`src/rtl/store_perf_monitor_pkg.sv`:
```
`default_nettype none
// +----------------------------------------------------------------------+
// | monitor_pkg : shared state encodings and saturating increment helper |
// | Revision    : 1.0                                                    |
// +----------------------------------------------------------------------+
package monitor_pkg;

    localparam int MAX_NUM_WIN = 8;
    localparam int MAX_CNT_W   = 64;

    typedef enum logic [1:0] {
        ST_IDLE  = 2'd0,
        ST_RUN   = 2'd1,
        ST_DRAIN = 2'd2,
        ST_DONE  = 2'd3
    } mon_state_t;

    // Increment that holds at the all-ones value of a width-bit counter.
    function automatic logic [MAX_CNT_W-1:0] sat_inc(
        input logic [MAX_CNT_W-1:0] value,
        input int                   width
    );
        logic [MAX_CNT_W-1:0] limit;
        limit = (width >= MAX_CNT_W) ? {MAX_CNT_W{1'b1}}
                                     : ((64'd1 << width) - 64'd1);
        return (value >= limit) ? value : value + 64'd1;
    endfunction

endpackage
`default_nettype wire

```
`src/rtl/store_perf_monitor_addr_window_match.sv`:
```
`default_nettype none
// +----------------------------------------------------------------------+
// | addr_window_match : inclusive range match with event counter and     |
// |                     last-matching-address register                   |
// | Revision          : 1.0                                              |
// +----------------------------------------------------------------------+
module addr_window_match
    import monitor_pkg::*;
#(
    parameter int ADDR_W = 32,
    parameter int CNT_W  = 32
) (
    input  logic              clk,
    input  logic              reset,
    input  logic              clear,
    input  logic              i_store_event,
    input  logic [ADDR_W-1:0] i_store_addr,
    input  logic [ADDR_W-1:0] i_win_base,
    input  logic [ADDR_W-1:0] i_win_last,
    output logic [CNT_W-1:0]  o_win_events,
    output logic [ADDR_W-1:0] o_win_last_addr
);

    logic              w_hit;
    logic [CNT_W-1:0]  r_events;
    logic [ADDR_W-1:0] r_last_addr;

    // An inverted window (base > last) can never satisfy both bounds.
    assign w_hit = i_store_event
                && (i_store_addr >= i_win_base)
                && (i_store_addr <= i_win_last);

    always_ff @(posedge clk or negedge reset) begin
        if (!reset) begin
            r_events    <= '0;
            r_last_addr <= '0;
        end else if (clear) begin
            r_events    <= '0;
            r_last_addr <= '0;
        end else if (w_hit) begin
            r_events    <= CNT_W'(sat_inc(MAX_CNT_W'(r_events), CNT_W));
            r_last_addr <= i_store_addr;
        end
    end

    assign o_win_events    = r_events;
    assign o_win_last_addr = r_last_addr;

endmodule
`default_nettype wire

```
`src/rtl/store_perf_monitor.sv`:
```
`default_nettype none
// +----------------------------------------------------------------------+
// | store_perf_monitor : loop-window timer and store trace statistics    |
// | Revision           : 1.0                                             |
// +----------------------------------------------------------------------+
module store_perf_monitor
    import monitor_pkg::*;
#(
    parameter int ADDR_W       = 32,
    parameter int CNT_W        = 32,
    parameter int NUM_WIN      = 2,
    parameter int DRAIN_CYCLES = 1000
) (
    input  logic                      clk,
    input  logic                      reset,
    input  logic                      clear,
    input  logic [ADDR_W-1:0]         fetch_pc,
    input  logic [ADDR_W-1:0]         start_pc,
    input  logic [ADDR_W-1:0]         done_addr,
    input  logic                      store_valid,
    input  logic [ADDR_W-1:0]         store_addr,
    input  logic [NUM_WIN*ADDR_W-1:0] win_base,
    input  logic [NUM_WIN*ADDR_W-1:0] win_last,
    output logic [1:0]                state,
    output logic [CNT_W-1:0]          cycle_count,
    output logic [CNT_W-1:0]          loop_cycles,
    output logic [CNT_W-1:0]          store_cycles,
    output logic [CNT_W-1:0]          store_events,
    output logic [ADDR_W-1:0]         addr_min,
    output logic [ADDR_W-1:0]         addr_max,
    output logic [NUM_WIN*CNT_W-1:0]  win_events,
    output logic [NUM_WIN*ADDR_W-1:0] win_last_addr,
    output logic                      done,
    output logic                      done_pulse
);

    localparam int c_DRAIN_W = (DRAIN_CYCLES > 0) ? $clog2(DRAIN_CYCLES + 1) : 1;

    function automatic logic [CNT_W-1:0] inc_sat(input logic [CNT_W-1:0] value);
        return CNT_W'(sat_inc(MAX_CNT_W'(value), CNT_W));
    endfunction

    mon_state_t           r_state;
    mon_state_t           w_state_nxt;
    logic                 w_start_latch;
    logic                 w_end_latch;
    logic                 w_done_set;
    logic                 w_event;

    logic                 r_prev_store;
    logic [CNT_W-1:0]     r_cycle_count;
    logic [CNT_W-1:0]     r_start_cycle;
    logic [CNT_W-1:0]     r_end_cycle;
    logic [CNT_W-1:0]     r_loop_cycles;
    logic [CNT_W-1:0]     r_store_cycles;
    logic [CNT_W-1:0]     r_store_events;
    logic [ADDR_W-1:0]    r_addr_min;
    logic [ADDR_W-1:0]    r_addr_max;
    logic [c_DRAIN_W-1:0] r_drain_cnt;
    logic                 r_done;
    logic                 r_done_pulse;

    // A store held for several cycles is one event: only its first cycle counts.
    assign w_event = store_valid & ~r_prev_store;

    always_ff @(posedge clk or negedge reset) begin
        if (!reset) begin
            r_state <= ST_IDLE;
        end else if (clear) begin
            r_state <= ST_IDLE;
        end else begin
            r_state <= w_state_nxt;
        end
    end

    always_comb begin
        w_state_nxt   = r_state;
        w_start_latch = 1'b0;
        w_end_latch   = 1'b0;
        w_done_set    = 1'b0;
        case (r_state)
            ST_IDLE: begin
                // A done-address store seen here never completes the run.
                if (fetch_pc == start_pc) begin
                    w_state_nxt   = ST_RUN;
                    w_start_latch = 1'b1;
                end
            end
            ST_RUN: begin
                if (store_valid && (store_addr == done_addr)) begin
                    w_state_nxt = ST_DRAIN;
                    w_end_latch = 1'b1;
                end
            end
            ST_DRAIN: begin
                if (r_drain_cnt == '0) begin
                    w_state_nxt = ST_DONE;
                    w_done_set  = 1'b1;
                end
            end
            ST_DONE: begin
                w_state_nxt = ST_DONE;
            end
            default: begin
                w_state_nxt = ST_IDLE;
            end
        endcase
    end

    always_ff @(posedge clk or negedge reset) begin
        if (!reset) begin
            r_prev_store   <= 1'b0;
            r_cycle_count  <= '0;
            r_store_cycles <= '0;
            r_store_events <= '0;
            r_addr_min     <= '1;
            r_addr_max     <= '0;
        end else if (clear) begin
            r_prev_store   <= 1'b0;
            r_cycle_count  <= '0;
            r_store_cycles <= '0;
            r_store_events <= '0;
            r_addr_min     <= '1;
            r_addr_max     <= '0;
        end else begin
            r_prev_store  <= store_valid;
            r_cycle_count <= inc_sat(r_cycle_count);
            if (store_valid) begin
                r_store_cycles <= inc_sat(r_store_cycles);
            end
            if (w_event) begin
                r_store_events <= inc_sat(r_store_events);
                if (store_addr < r_addr_min) begin
                    r_addr_min <= store_addr;
                end
                if (store_addr > r_addr_max) begin
                    r_addr_max <= store_addr;
                end
            end
        end
    end

    always_ff @(posedge clk or negedge reset) begin
        if (!reset) begin
            r_start_cycle <= '0;
            r_end_cycle   <= '0;
            r_loop_cycles <= '0;
            r_drain_cnt   <= '0;
            r_done        <= 1'b0;
            r_done_pulse  <= 1'b0;
        end else if (clear) begin
            r_start_cycle <= '0;
            r_end_cycle   <= '0;
            r_loop_cycles <= '0;
            r_drain_cnt   <= '0;
            r_done        <= 1'b0;
            r_done_pulse  <= 1'b0;
        end else begin
            r_done_pulse <= w_done_set;
            if (w_done_set) begin
                r_done <= 1'b1;
            end
            if (w_start_latch) begin
                r_start_cycle <= r_cycle_count;
            end
            if (w_end_latch) begin
                r_end_cycle <= r_cycle_count;
                r_drain_cnt <= c_DRAIN_W'(DRAIN_CYCLES);
            end else if ((r_state == ST_DRAIN) && (r_drain_cnt != '0)) begin
                r_drain_cnt <= r_drain_cnt - c_DRAIN_W'(1);
            end
            // Cycle counters are monotone, so end >= start and the difference is safe.
            if (r_state == ST_DRAIN) begin
                r_loop_cycles <= inc_sat(r_end_cycle - r_start_cycle);
            end
        end
    end

    generate
        for (genvar gi = 0; gi < NUM_WIN; gi++) begin : g_win
            addr_window_match #(
                .ADDR_W (ADDR_W),
                .CNT_W  (CNT_W)
            ) u_match (
                .clk             (clk),
                .reset           (reset),
                .clear           (clear),
                .i_store_event   (w_event),
                .i_store_addr    (store_addr),
                .i_win_base      (win_base[gi*ADDR_W +: ADDR_W]),
                .i_win_last      (win_last[gi*ADDR_W +: ADDR_W]),
                .o_win_events    (win_events[gi*CNT_W +: CNT_W]),
                .o_win_last_addr (win_last_addr[gi*ADDR_W +: ADDR_W])
            );
        end
    endgenerate

    assign state        = r_state;
    assign cycle_count  = r_cycle_count;
    assign loop_cycles  = r_loop_cycles;
    assign store_cycles = r_store_cycles;
    assign store_events = r_store_events;
    assign addr_min     = r_addr_min;
    assign addr_max     = r_addr_max;
    assign done         = r_done;
    assign done_pulse   = r_done_pulse;

endmodule
`default_nettype wire

```
`config.mk`:
```
export PLATFORM = ihp-sg13g2
export DESIGN_NAME = store_perf_monitor
export DESIGN_NICKNAME = d
export VERILOG_FILES = /design/src/rtl/store_perf_monitor_pkg.sv /design/src/rtl/store_perf_monitor_addr_window_match.sv /design/src/rtl/store_perf_monitor.sv
export SDC_FILE = /design/constraint.sdc
export NUM_CORES = 1
export LEC_CHECK = 0
export BUFFER_PORTS_ARGS = -buffer_cell sg13g2_buf_2
export CORE_UTILIZATION = 52
export CTS_BUF_LIST = sg13g2_buf_4
export CTS_CLUSTER_DIAMETER = 200
export DETAILED_ROUTE_END_ITERATION = 7
export PLACE_DENSITY = 0.9
export SYNTH_ARGS = -nofsm -noshare
export SYNTH_HDL_FRONTEND = slang
export SYNTH_SLANG_ARGS = --single-unit
export TNS_END_PERCENT = 20
```
`constraint.sdc`:
```
create_clock -name clk -period 2.7 [get_ports clk]
set_clock_uncertainty 0.05 [all_clocks]
set_input_delay 0.135 -clock clk [delete_from_list [all_inputs] [get_ports clk]]
set_output_delay 0.135 -clock clk [all_outputs]
set_load 0.01 [all_outputs]
```
== Word level (Yosys, flattened, before mapping) ==
Index checks and enable logic that the tools add are counted.
Word-level totals
  flip-flop bits (word level): 399
  bits of input ports: 260
  output and inout bits: 324
  word-level logic and storage cells: 128
Cells by class
  magnitude comparators: 12
  equal/unequal tests: 13
  add/sub/neg operators: 8
  bitwise gates (word level): 2
  reductions and logical operators: 27
  muxes and demuxes: 49
Operator list (count)
  $mux W32: 31
  $add A32 B1 Y32 const B: 6
  $ge A32 B32 Y1 const B: 6
  $eq A32 B32 Y1: 2
  $ge A32 B32 Y1: 2
  $le A32 B32 Y1: 2
  $gt A32 B32 Y1: 1
  $lt A32 B32 Y1: 1
  $sub A32 B32 Y32: 1
  $mux W10: 3
  $reduce_bool A2 Y1: 10
  $reduce_and A2 Y1: 6
  $logic_not A10 Y1: 1
  $mux W1: 10
  $ne A2 B2 Y1 const B: 5
  $reduce_bool A10 Y1: 1
  $sub A10 B1 Y10 const B: 1
  $ne A3 B3 Y1 const B: 3
  $mux W2: 4
  $pmux W2 S4: 1
  $logic_and A1 B1 Y1: 6
  $eq A2 B2 Y1 const B: 2
  $reduce_and A3 Y1: 1
  $reduce_bool A3 Y1: 1
  4 further kinds: 4

== Longest topological paths before layout ==
Gate-level depths: netlist (run 1).
  depth after elaboration: 6
  mapped depth: 22

== Hierarchy ==
From an unflattened synthesis (run 1), not the netlist that was laid out.
Second synthesis, totals
  cells, all modules: 3505
  area, all modules: 51045.7 µm²
Modules (own cells, without submodules)
  store_perf_monitor: area each 32608.4 µm², instances 1, sequential area each 13276.0 µm², cells each 2195
  addr_window_match: area each 9218.7 µm², instances 2, sequential area each 3135.3 µm², cells each 655

== Worst setup path after synthesis (run 1) ==
Ideal clock, no wire load.
  kind: flip-flop to flip-flop
  start point: register r_start_cycle[3]
  end point: register r_loop_cycles[14] (netlist: loop_cycles[14])
  buffers on the path: 10
  slack: -0.034 ns
  data arrival time: 2.565 ns
  data required time: 2.532 ns
  stages on the path, launching flop included: 23
  path through: dfrbpq_1 -> buf_16 -> nor2b_2 -> buf_8 -> nor3_2 -> a221oi_1 -> buf_4 -> a22oi_1 -> buf_2 -> and4_1 -> or4_1 -> buf_4 -> nor4_2 -> nand4_1 -> buf_4 -> nor4_2 -> and4_1 -> buf_8 -> nand4_1 -> buf_4 -> buf_16 -> buf_16 -> nand2_2
On the way
  word-level cells in the longest chain between the ends: 5
RTL lines
  start, declared: line store_perf_monitor.sv:52  | logic [CNT_W-1:0] r_start_cycle;
  start signal, assigned: line store_perf_monitor.sv:164  | r_start_cycle <= r_cycle_count;
  $sub A32 B32 Y32 (*): line store_perf_monitor.sv:174  | r_loop_cycles <= inc_sat(r_end_cycle - r_start_cycle);
  $add A32 B1 Y32 / $ge A32 B32 Y1 (equally long branches): line store_perf_monitor_pkg.sv:26  | return (value >= limit) ? value : value + 64'd1;
  $mux W32 (*): line store_perf_monitor_pkg.sv:26
  $mux W32 (*): line store_perf_monitor.sv:173  | if (r_state == ST_DRAIN) begin
  $mux W32 (*): line store_perf_monitor.sv:151  | end else if (clear) begin
  end signal, assigned: line store_perf_monitor.sv:174
  end, declared: line store_perf_monitor.sv:54  | logic [CNT_W-1:0] r_loop_cycles;
Every way passes the cells marked *; elsewhere a longest branch is shown, timed or not. The select of a mux whose other input is x is not followed.
A chain may end at the register's enable or synchronous reset.

== Worst setup path in the final report (run 1) ==
  start point: input store_addr[11]
  end point: register g_win[1].u_match.r_events[21]
On the way
  word-level cells in the longest chain between the ends: 5
RTL lines
  start, declared: line store_perf_monitor.sv:21  | input logic [ADDR_W-1:0] store_addr,
  $ge A32 B32 Y1: line store_perf_monitor_addr_window_match.sv:30  | && (i_store_addr >= i_win_base)
  $logic_and A1 B1 Y1: line store_perf_monitor_addr_window_match.sv:30
  $logic_and A1 B1 Y1 (*): line store_perf_monitor_addr_window_match.sv:31  | && (i_store_addr <= i_win_last);
  $reduce_bool A2 Y1 (no source line) (*)
  $reduce_and A2 Y1 (no source line) (*)
  end signal, assigned: line store_perf_monitor_addr_window_match.sv:41  | r_events <= CNT_W'(sat_inc(MAX_CNT_W'(r_events), CNT_W));
  end, declared: line store_perf_monitor_addr_window_match.sv:25  | logic [CNT_W-1:0] r_events;
Every way passes the cells marked *; elsewhere a longest branch is shown, timed or not.

==> flow_metrics.tcl, run 1 <==
set metrics [dict create \
    cp_slowest_cell "a221oi_1" \
    reg2reg_slack_ns -0.02 \
    fill_cells 4732 \
    seq_area_mm2 0.0196 \
    final.period_utilization_pct 107 \
    p_sw_mw 2.26 \
    drt_iter0_markers 2268 \
    hold_viol_final 0 \
    grt_pass1_vias 25700 \
    ir_drop_v 0.00567 \
    power.density_mw_per_mm2 212 \
    synth.area.top_cells "dfrbpq_1, xor2_1, nand2_1, a21oi_1, buf_1" \
    gp_congestion 0.613 \
    fin_area_mm2 0.0558 \
    critPathCaptureType "flop" \
    clockBufferDepth 3 \
    fin_cells 4099 \
    h-tree-depth 3 \
    syn_avg_cell_area_um2 14.4 \
    multiInputGateArea_mm2 0.0254 \
    cts_buffers 59 \
    synth_ff_type "dfrbpq_1" \
    relSlewSlack_pct 76.2 \
    antenna_found_initial 0 \
    hp-start "store_addr[0]" \
    dpl_cell_area_mm2 0.0537 \
    setup_tns_ns -1.46 \
    p_int_mw 9.58 \
    whs_path_depth 4 \
    setup_viol_count_final 41 \
    hold_path_class "input port to flop" \
    r2r_cells 16 \
    initial_utilization_pct 52.8 \
    ys_warn_count 1 \
    path_clk_slew_ns 0.06 \
    mostFrequentLayoutCell "buf_2" \
    critPathArrivalTime_ns 3.14 \
    final.min_clock_period_ns 2.88 \
    rows 80 \
    num_vias 26900 \
    critPathMaxFanout 7 \
    path_buf_inv 6 \
    clock-root-buffer "buf_4" \
    max_slew.worst_pin.slew_ns 0.598 \
    max_stage_delay_ns 0.44 \
    drive_gt1_share_pct 18.6 \
    core_region_area_mm2 0.0925 \
    totalWireLength_um 129000 \
    routedWlPerCell_um 31.5 \
    tapCellCount 0 \
    grt_max_degree 9 \
    slew_viol_final 0 \
    grt-ovfl-total 0 \
    path_class "input port to flop" \
    syn_area_mm2 0.0488 \
    power_leakage_nw 2630 \
    synth-seq-cells 399 \
    num_io_pins 584 \
    pwr-share-seq_pct 69.1 \
    hold_ws_ns 0.0637 \
    startpoint_type "input port" \
    yosysUniqueCellTypes 35 \
    synth_cells 3393 \
    insertion_delay_ns 0.49 \
    vias_per_cell 6.57 \
    rsz0062_at_grt "true" \
    worstReg2RegEnd "loop_cycles[18]" \
    crit_chain "dlygate4sd3_1, buf_2, buf_1, xor2_1, nor3_1, and3_1, a21o_1, nand3_1, nand3_1, a21oi_1, a221oi_1, buf_2, buf_8, buf_4, nand4_1, xor2_1, nor2_1" \
    ant_nets 0 \
    violations "negative setup slack" \
    io_buffers 583 \
    dp_hpwl_um 104000 \
    max_freq_mhz 347 \
    crit_required_ns 2.96 \
    yosysSeqAreaShare_pct 40.1 \
    grt_usage_pct 13.7 \
    hold_path_end "g_win[0].u_match.o_win_last_addr[0]" \
    clock-sinks 399 \
    drc 0 \
    power_frac_comb_pct 12.0 \
    yosysTopAreaCellShare_pct 40.1 \
    nets 4354 \
    cts_tree "built" \
    power_mw 11.8 \
    clkPwrFrac_pct 18.9 \
    synth_fp_nets 3653 \
    p_sw_share_pct 19.1 \
    drv_fanout 0 \
    yosysTopAreaCell "dfrbpq_1" \
    status "finished with violations" \
    placed_cells 3961 \
    syn2layout_area_growth_pct 14.3 \
    finalWorstSetupSlack_ns -0.178 \
    critPathTopFamily "buffers and inverters" \
    first_pass_iters 5 \
    layout_common_cells "buf_2, dfrbpq_1, buf_1" \
    cap_violations 0 \
    die_w_um 341 \
    die_height_um 341 \
    worstReg2RegStart "r_start_cycle[3]" \
    n_antenna_cell 0 \
    die_area_mm2 0.117 \
    grt_first_pass_wirelength_um 189000 \
]
## layer usage
metal | wire length [um] | up-vias | track usage (%)
Metal4 | 12300 | 39 | 2.11
Metal1 | - | 13000 | -
Metal3 | 56400 | 1463 | 21.8
Metal2 | 60100 | 12400 | 32.1
Metal5 | 199 | - | 0
## worst register-to-register path: cells and delay by family, from the launching register on
kind	cells	stage delay (ns)
simple gates	8	1.29
buf+inv	4	0.54
compound gates	4	0.54
flops	1	0.20
## power by group through the flow
stage                     sequential (mW)  clock [mW]  combinational, mW
after floorplan                      8.31           0              0.695
after global placement               8.30           0               1.30
after detailed placement             8.31           0               1.34
after CTS                            8.18        2.24               1.37
after global routing                 8.18        2.45               1.52
final                                8.18        2.24               1.42
## sequential cells by signal, summed over array words and instances (netlist names)
name                           cells
addr_max                          32
addr_min                          32
cycle_count                       32
done                               1
done_pulse                         1
g_win.u_match.o_win_events        64
g_win.u_match.o_win_last_addr     64
loop_cycles                       32
r_drain_cnt                       10
r_end_cycle                       32
r_prev_store                       1
r_start_cycle                     32
state                              2
store_cycles                      32
store_events                      32
## cell families (layout without fill, tap and decap cells)
family,count (synthesis),in the layout,synth area share (%)
flip-flops,399,399,40.1
AO/OA/AOI/OAI,572,572,11.8
buffers and inverters,537,1243,8.27
AND/OR/NAND/NOR,1480,1480,27.0
multiplexers,105,105,3.91
XOR/XNOR,300,300,8.92
## through the flow
step	worst slack, ns	utilization, %
after floorplan	-0.0165	-
after global placement	-0.0946	58.1
after detailed placement	-0.168	58.1
after CTS	0.000591	59.7
after global routing	-0.132	60.4
final	-0.178	60.4
## final cells by class
| type | instances | area share [%] |
|---|---|---|
| clock inverters | 1 | 0.00975 |
| repair buffers | 1001 | 16.0 |
| flip-flops and latches | 399 | 35.1 |
| clock buffers | 65 | 1.69 |
| inverters | 176 | 1.72 |
| multi-input cells | 2457 | 45.5 |
## worst max-delay path by stage
stage | cells after the start | to | startpoint
after floorplan | 21 | loop_cycles[14] | r_start_cycle[3]
after global placement | 15 | g_win[1].u_match.o_win_last_addr[21] | store_addr[0]
final | 17 | g_win[1].u_match.o_win_events[21] | store_addr[11]
after detailed placement | 16 | g_win[1].u_match.o_win_events[21] | store_addr[17]
after global routing | 17 | g_win[1].u_match.o_win_events[21] | store_addr[11]
after CTS | 15 | g_win[1].u_match.o_win_events[2] | g_win[1].u_match.o_win_events[2]
## cell usage after synthesis (13+ instances only)
master / number
a21o_1: 38
a21oi_1: 246
a221oi_1: 58
a22oi_1: 67
and2_1: 129
and3_1: 29
and4_1: 35
buf_1: 294
buf_2: 34
buf_4: 23
dfrbpq_1: 399
inv_1: 176
mux2_1: 104
nand2_1: 342
nand2b_1: 192
nand3_1: 106
nand3b_1: 13
nand4_1: 66
nor2_1: 258
nor2b_1: 92
nor3_1: 70
nor4_1: 63
o21ai_1: 163
or2_1: 27
or3_1: 20
or4_1: 15
xnor2_1: 127
xor2_1: 173
## what timing repair did
action / in CTS / in global routing
gates cloned: 0 / 0
setup endpoints to repair: 42 / 100
endpoints found under the hold margin: 68 / 8
pin swaps: 10 / 37
resized for setup: 7 / 56
setup buffers: 5 / 33
hold buffers: 29 / 5
(Power assumes the default switching activity.)
==> inputs of run 2 (changes only) <==
--- a/config.mk
+++ b/config.mk
@@ -5,13 +5,15 @@
 export SDC_FILE = /design/constraint.sdc
 export NUM_CORES = 1
 export LEC_CHECK = 0
+export ABC_AREA = 1
 export BUFFER_PORTS_ARGS = -buffer_cell sg13g2_buf_2
 export CORE_UTILIZATION = 52
 export CTS_BUF_LIST = sg13g2_buf_4
 export CTS_CLUSTER_DIAMETER = 200
 export DETAILED_ROUTE_END_ITERATION = 7
-export PLACE_DENSITY = 0.9
+export PLACE_DENSITY = 0.91
 export SYNTH_ARGS = -nofsm -noshare
 export SYNTH_HDL_FRONTEND = slang
+export SYNTH_HIERARCHICAL = 1
 export SYNTH_SLANG_ARGS = --single-unit
 export TNS_END_PERCENT = 20
==> run 2 against run 1 <==
Fmax fell by 22%. Critical endpoint is now loop_cycles[18]. Core utilization rose by 4.8 points. Area after synthesis decreased by 7.9%. Sequential share of layout area rose by 0.12 points. Largest power group unchanged. Critical path depth grew 21. Die area fell by 7.1%. Clock-buffer cell count did not move. Clock power is 2% higher. Combinational power grew 22%. Worst setup slack lost 0.81 ns. The run still ends with negative setup slack unresolved. First-iteration DRC count increased by 12%.
==> flow_metrics.tcl, run 2 <==
set metrics [dict create \
    status "finished with violations" \
    violations "negative setup slack" \
    yosysTopAreaCell "dfrbpq_1" \
    n_antenna_cell 0 \
    setup_tns_ns -49.19 \
    vias_per_cell 6.29 \
    startpoint_type "flop" \
    clock-root-buffer "buf_4" \
    drive_gt1_share_pct 24.4 \
    synth.area.top_cells "dfrbpq_1, nand2_1, o21ai_1, inv_1, nor2_1" \
    power.density_mw_per_mm2 219 \
    clockBufferDepth 3 \
    finalWorstSetupSlack_ns -0.987 \
    ys_warn_count 5 \
    ant_nets 0 \
    layout_common_cells "buf_2, nand2_1, buf_1" \
    yosysSeqAreaShare_pct 43.5 \
    totalWireLength_um 136000 \
    drt_iter0_markers 2551 \
    final.period_utilization_pct 137 \
    yosysUniqueCellTypes 36 \
    nets 4772 \
    antenna_found_initial 0 \
    dp_hpwl_um 104000 \
    initial_utilization_pct 52.6 \
    max_freq_mhz 271 \
    drv_fanout 0 \
    relSlewSlack_pct 82.6 \
    path_class "flop to flop" \
    die_area_mm2 0.108 \
    critPathMaxFanout 3 \
    cap_violations 0 \
    max_slew.worst_pin.slew_ns 0.436 \
    syn_area_mm2 0.0449 \
    hold_viol_final 0 \
    grt_pass1_vias 25800 \
    synth_fp_nets 3651 \
    grt_first_pass_wirelength_um 191000 \
    num_io_pins 584 \
    syn2layout_area_growth_pct 23.8 \
    core_region_area_mm2 0.0854 \
    cts_tree "built" \
    syn_avg_cell_area_um2 13.2 \
    max_stage_delay_ns 0.21 \
    die_w_um 329 \
    die_height_um 329 \
    setup_viol_count_final 121 \
    insertion_delay_ns 0.47 \
    synth_most_common_cell "nand2_1" \
    num_vias 28400 \
    synth-seq-cells 399 \
    critPathArrivalTime_ns 3.99 \
    grt-ovfl-total 0 \
    h-tree-depth 3 \
    gp_congestion 0.648 \
    synth_ff_type "dfrbpq_1" \
    drc 0 \
    grt_max_degree 9 \
    clock-sinks 399 \
    synth_cells 3391 \
    rows 77 \
    hold_path_class "input port to flop" \
    critPathCaptureType "flop" \
    routedWlPerCell_um 30.1 \
    cts_buffers 59 \
    rsz0062_at_grt "true" \
    utilization_pct 65.2 \
    cpMostUsedCell "buf_1" \
    io_buffers 583 \
    cp_slowest_cell "dfrbpq_2" \
    yosysTopAreaCellShare_pct 43.5 \
    grt_usage_pct 15.2 \
    first_pass_iters 5 \
    mostFrequentLayoutCell "buf_2" \
    path_clk_slew_ns 0.06 \
    ys_top_cells_by_count "nand2_1, inv_1, dfrbpq_1" \
    crit_required_ns 3.00 \
    ir_drop_v 0.00990 \
    power_leakage_nw 2240 \
    tapCellCount 0 \
    final.min_clock_period_ns 3.69 \
    slew_viol_final 0 \
]
==> run 2: cell types whose count changed in the layout (fill, tap and decap cells not counted), moves of 103 or more <==
cell      previous run  this run
nand2_1            328       548
and2_1             129         9
nand2b_1           189        73
mux2_1             104         1
a21oi_1            246        82
xor2_1             173        45
buf_1              337       506
nand2_2             24       247
inv_1              177       496
o21ai_1            163       355
==> run 2: metal layers <==
metal / global-route usage (%) / vias up / wire length (um)
Metal3: 23.0 / 1911 / 55700
Metal1: - / 13400 / -
Metal2: 37.9 / 13000 / 65100
Metal4: 1.55 / 70 / 14700
Metal5: 0 / - / 417
==> run 2: layout make-up <==
type                    count  area (um2)
multi-input cells        2351       21700
inverters                 507        2790
repair buffers           1194       10600
clock inverters             1        5.44
flip-flops and latches    399       19600
fillers                  4072       29700
clock buffers              65         943
==> run 2: what timing repair did <==
action,CTS,global route
hold buffers,35,2
gates resized for setup,58,109
setup buffers,69,65
setup endpoints to repair,142,200
pin swaps,12,69
hold endpoints to repair,70,2
==> run 2: report_power, final <==
part           total (mW)  switching (mW)  internal (mW)
combinational        1.73            1.07          0.661
sequential           8.19          0.0682           8.13
clock                2.28            1.39          0.888
total                12.2            2.53           9.67
==> run 2: worst max-delay path: cells and delay by family (launching register included) <==
kind | cells | cell delay, ns
buffers and inverters | 15 | 1.15
xor gates and xnor gates | 3 | 0.41
DFF | 1 | 0.21
and+or+nand+nor | 20 | 1.75
==> run 2: cells by family (layout without fill, tap and decap cells) <==
family / count (synthesis) / count (layout) / synth area share (%)
mux: 1 / 1 / 0.0404
flops: 399 / 399 / 43.5
compound gates: 534 / 534 / 11.3
buf+inv: 641 / 1767 / 9.18
simple gates: 1714 / 1714 / 32.7
xor+xnor: 102 / 102 / 3.30
==> run 2: stage by stage <==
stage	std cells	instance area (um2)	hold WS, ns	power (mW)	worst slack, ns
6_report	4517	55600	0.0622	12.2	-0.987
5_1_grt	4517	55600	0.0213	12.5	-1.22
4_1_cts	4458	54700	0.00433	12.1	-0.479
3_5_place_dp	4289	52400	0.233	9.87	-0.537
3_3_place_gp	4289	52400	0.228	9.82	-0.382
2_1_floorplan	3391	44900	0.182	9.15	-0.509
==> run 2: path summary, 6_finish.rpt <==
| check | start | end | slack [ns] | cells after the start |
|---|---|---|---|---|
| setup / recovery | r_start_cycle[2] | loop_cycles[18] | -0.99 | 38 |
| hold / removal | done_addr[9] | state[1] | 0.06 | 5 |
| setup reg to reg | r_start_cycle[2] | loop_cycles[18] | -0.99 | 38 |
| hold reg to reg | r_end_cycle[26] | r_end_cycle[26] | 0.24 | 2 |
| max in group asynchronous | reset | store_events[22] | 1.72 | 6 |
| min in group asynchronous | reset | g_win[0].u_match/o_win_events[9] | 0.09 | 2 |
==> inputs of run 3 (changes only) <==
==> constraint.sdc (replaced) <==
create_clock -name clk -period 3.2 [get_ports clk]
set_clock_uncertainty 0.05 [all_clocks]
set_input_delay 0.16 -clock clk [delete_from_list [all_inputs] [get_ports clk]]
set_output_delay 0.16 -clock clk [all_outputs]
set_load 0.01 [all_outputs]
==> run 3 against run 2 <==
The flow still finishes with violations (negative setup slack). Critical path type unchanged. Wire length decreased by 6.5%. Critical endpoint is now loop_cycles[22]. Critical path depth decreased by 1. Die area unchanged. Hold slack got worse by 0.0017 ns. Flip-flop and latch count unchanged. Power decreased by 17%. Final cell count decreased by 4.7%. Clock power decreased by 18%.
==> flow_metrics.tcl, run 3 (same netlist as run 2, synthesis figures left out) <==
set metrics [dict create \
    drt_iter0_markers 2310 \
    crit_required_ns 3.47 \
    cpMostUsedCell "nand2_2" \
    drive_gt1_share_pct 23.5 \
    max_slew.worst_pin.slew_ns 0.446 \
    fill_cells 4286 \
    layout_common_cells "buf_2, nand2_1, inv_1" \
    path_clk_slew_ns 0.07 \
    status "finished with violations" \
    ant_nets 0 \
    die_w_um 329 \
    path_buf_inv 4 \
    grt_usage_pct 14.6 \
    busiest_layer "Metal2" \
    critPathTopFamily "simple AND/OR/NAND/NOR gates" \
    setup_tns_ns -8.23 \
    num_io_pins 584 \
    relSlewSlack_pct 82.2 \
    violations "negative setup slack" \
    setup_viol_count_final 32 \
    final.period_utilization_pct 109 \
    cp_slowest_cell "dfrbpq_2" \
    power_leakage_nw 2310 \
    fin_area_mm2 0.0536 \
    dpl_cell_area_mm2 0.0510 \
    die_height_um 329 \
    initial_utilization_pct 52.6 \
    syn2layout_area_growth_pct 19.3 \
    grtUsagemetal3_pct 21.6 \
    drv_fanout 0 \
    routedWlPerCell_um 29.5 \
    mostFrequentLayoutCell "buf_2" \
    vias_per_cell 6.32 \
    rows 77 \
    finalWorstSetupSlack_ns -0.288 \
    critPathMaxFanout 7 \
    wl_metal3_um 51900 \
    path_class "flop to flop" \
    first_pass_iters 5 \
    max_stage_delay_ns 0.20 \
    grt_pass1_vias 25000 \
    io_buffers 583 \
    nets 4561 \
    startpoint_type "flop" \
    h-tree-depth 3 \
    insertion_delay_ns 0.47 \
    gr-usage-metal2_pct 36.0 \
    slew_viol_final 0 \
    place_ws_ns -0.163 \
    num_vias 27200 \
    drc 0 \
    cts_tree "built" \
    dp_hpwl_um 101000 \
    multiInputGateArea_mm2 0.0214 \
    die_area_mm2 0.108 \
    utilization_pct 62.8 \
    final.min_clock_period_ns 3.49 \
    cts_buffers 59 \
    grt_first_pass_wirelength_um 184000 \
    totalWireLength_um 127000 \
    n_antenna_cell 0 \
    rsz0062_at_grt "true" \
    grt-ovfl-total 0 \
    ir_drop_v 0.00816 \
    critPathCaptureType "flop" \
    hold_viol_final 0 \
    clockBufferDepth 3 \
    max_freq_mhz 287 \
    core_region_area_mm2 0.0854 \
    cap_violations 0 \
    antenna_found_initial 0 \
    seq_area_mm2 0.0196 \
    use_metal4_pct 1.71 \
    critPathArrivalTime_ns 3.76 \
    gp_congestion 0.642 \
    clock-sinks 399 \
    clock-root-buffer "buf_4" \
    grt_max_degree 9 \
    tapCellCount 0 \
    routed-wl-metal4_um 11900 \
    power.density_mw_per_mm2 189 \
    power_mw 10.1 \
    wl_metal2_um 61700 \
    hold_path_class "input port to flop" \
]
[run 3: cell count changes in the layout (fill, tap and decap cells not counted), sizes merged]
cell         change
dlygate4sd3      -5
buf            -206
[run 3: cell type report]
cell class / instances / share of cell area [%]
repair buffers: 983 / 16.5
flip-flops and latches: 399 / 36.5
clock buffers: 65 / 1.76
inverters: 507 / 5.19
multi-input cells: 2351 / 40.0
clock inverters: 1 / 0.0102
[run 3: worst paths after layout]
path,startpoint,endpoint,slack (ns),depth (start not counted)
worst max register to register,r_end_cycle[1],loop_cycles[22],-0.29,37
worst min register to register,r_end_cycle[8],r_end_cycle[8],0.25,2
worst min-delay path,store_addr[28],addr_max[28],0.06,4
worst max-delay path,r_end_cycle[1],loop_cycles[22],-0.29,37
min in group asynchronous,reset,g_win[0].u_match/o_win_last_addr[23],0.13,2
max in group asynchronous,reset,addr_max[4],2.09,5
[run 3: where the power goes]
part | switching, mW | internal, mW | total (mW)
Sequential | 0.0586 | 6.86 | 6.92
Clock | 1.13 | 0.749 | 1.88
Combinational | 0.847 | 0.502 | 1.35
[run 3: worst min-delay path: stages]
cell and delay [ns]:
buf_2 0.12, buf_1 0.16, nand2_1 0.06, o21ai_1 0.04
[run 3: timing repair]
item	CTS	global route
hold buffers	32	0
pin swaps	11	36
endpoints found under the setup margin	54	184
gates resized for setup	13	83
setup buffers	69	37
endpoints found under the hold margin	51	0
gates cloned	0	0
[run 3: stage by stage]
step                std cells  hold WS [ns]
floorplan                3391         0.207
global route             4306        0.0313
global placement         4112         0.228
CTS                      4279        0.0365
finish                   4306        0.0605
detailed placement       4112         0.233
[run 3: per-layer routing]
metal | part of all wire (%) | vias up
Metal1 | - | 13000
Metal2 | 49 | 12500
Metal3 | 41 | 1625
Metal4 | 9.4 | 78
Metal5 | 1.1 | -
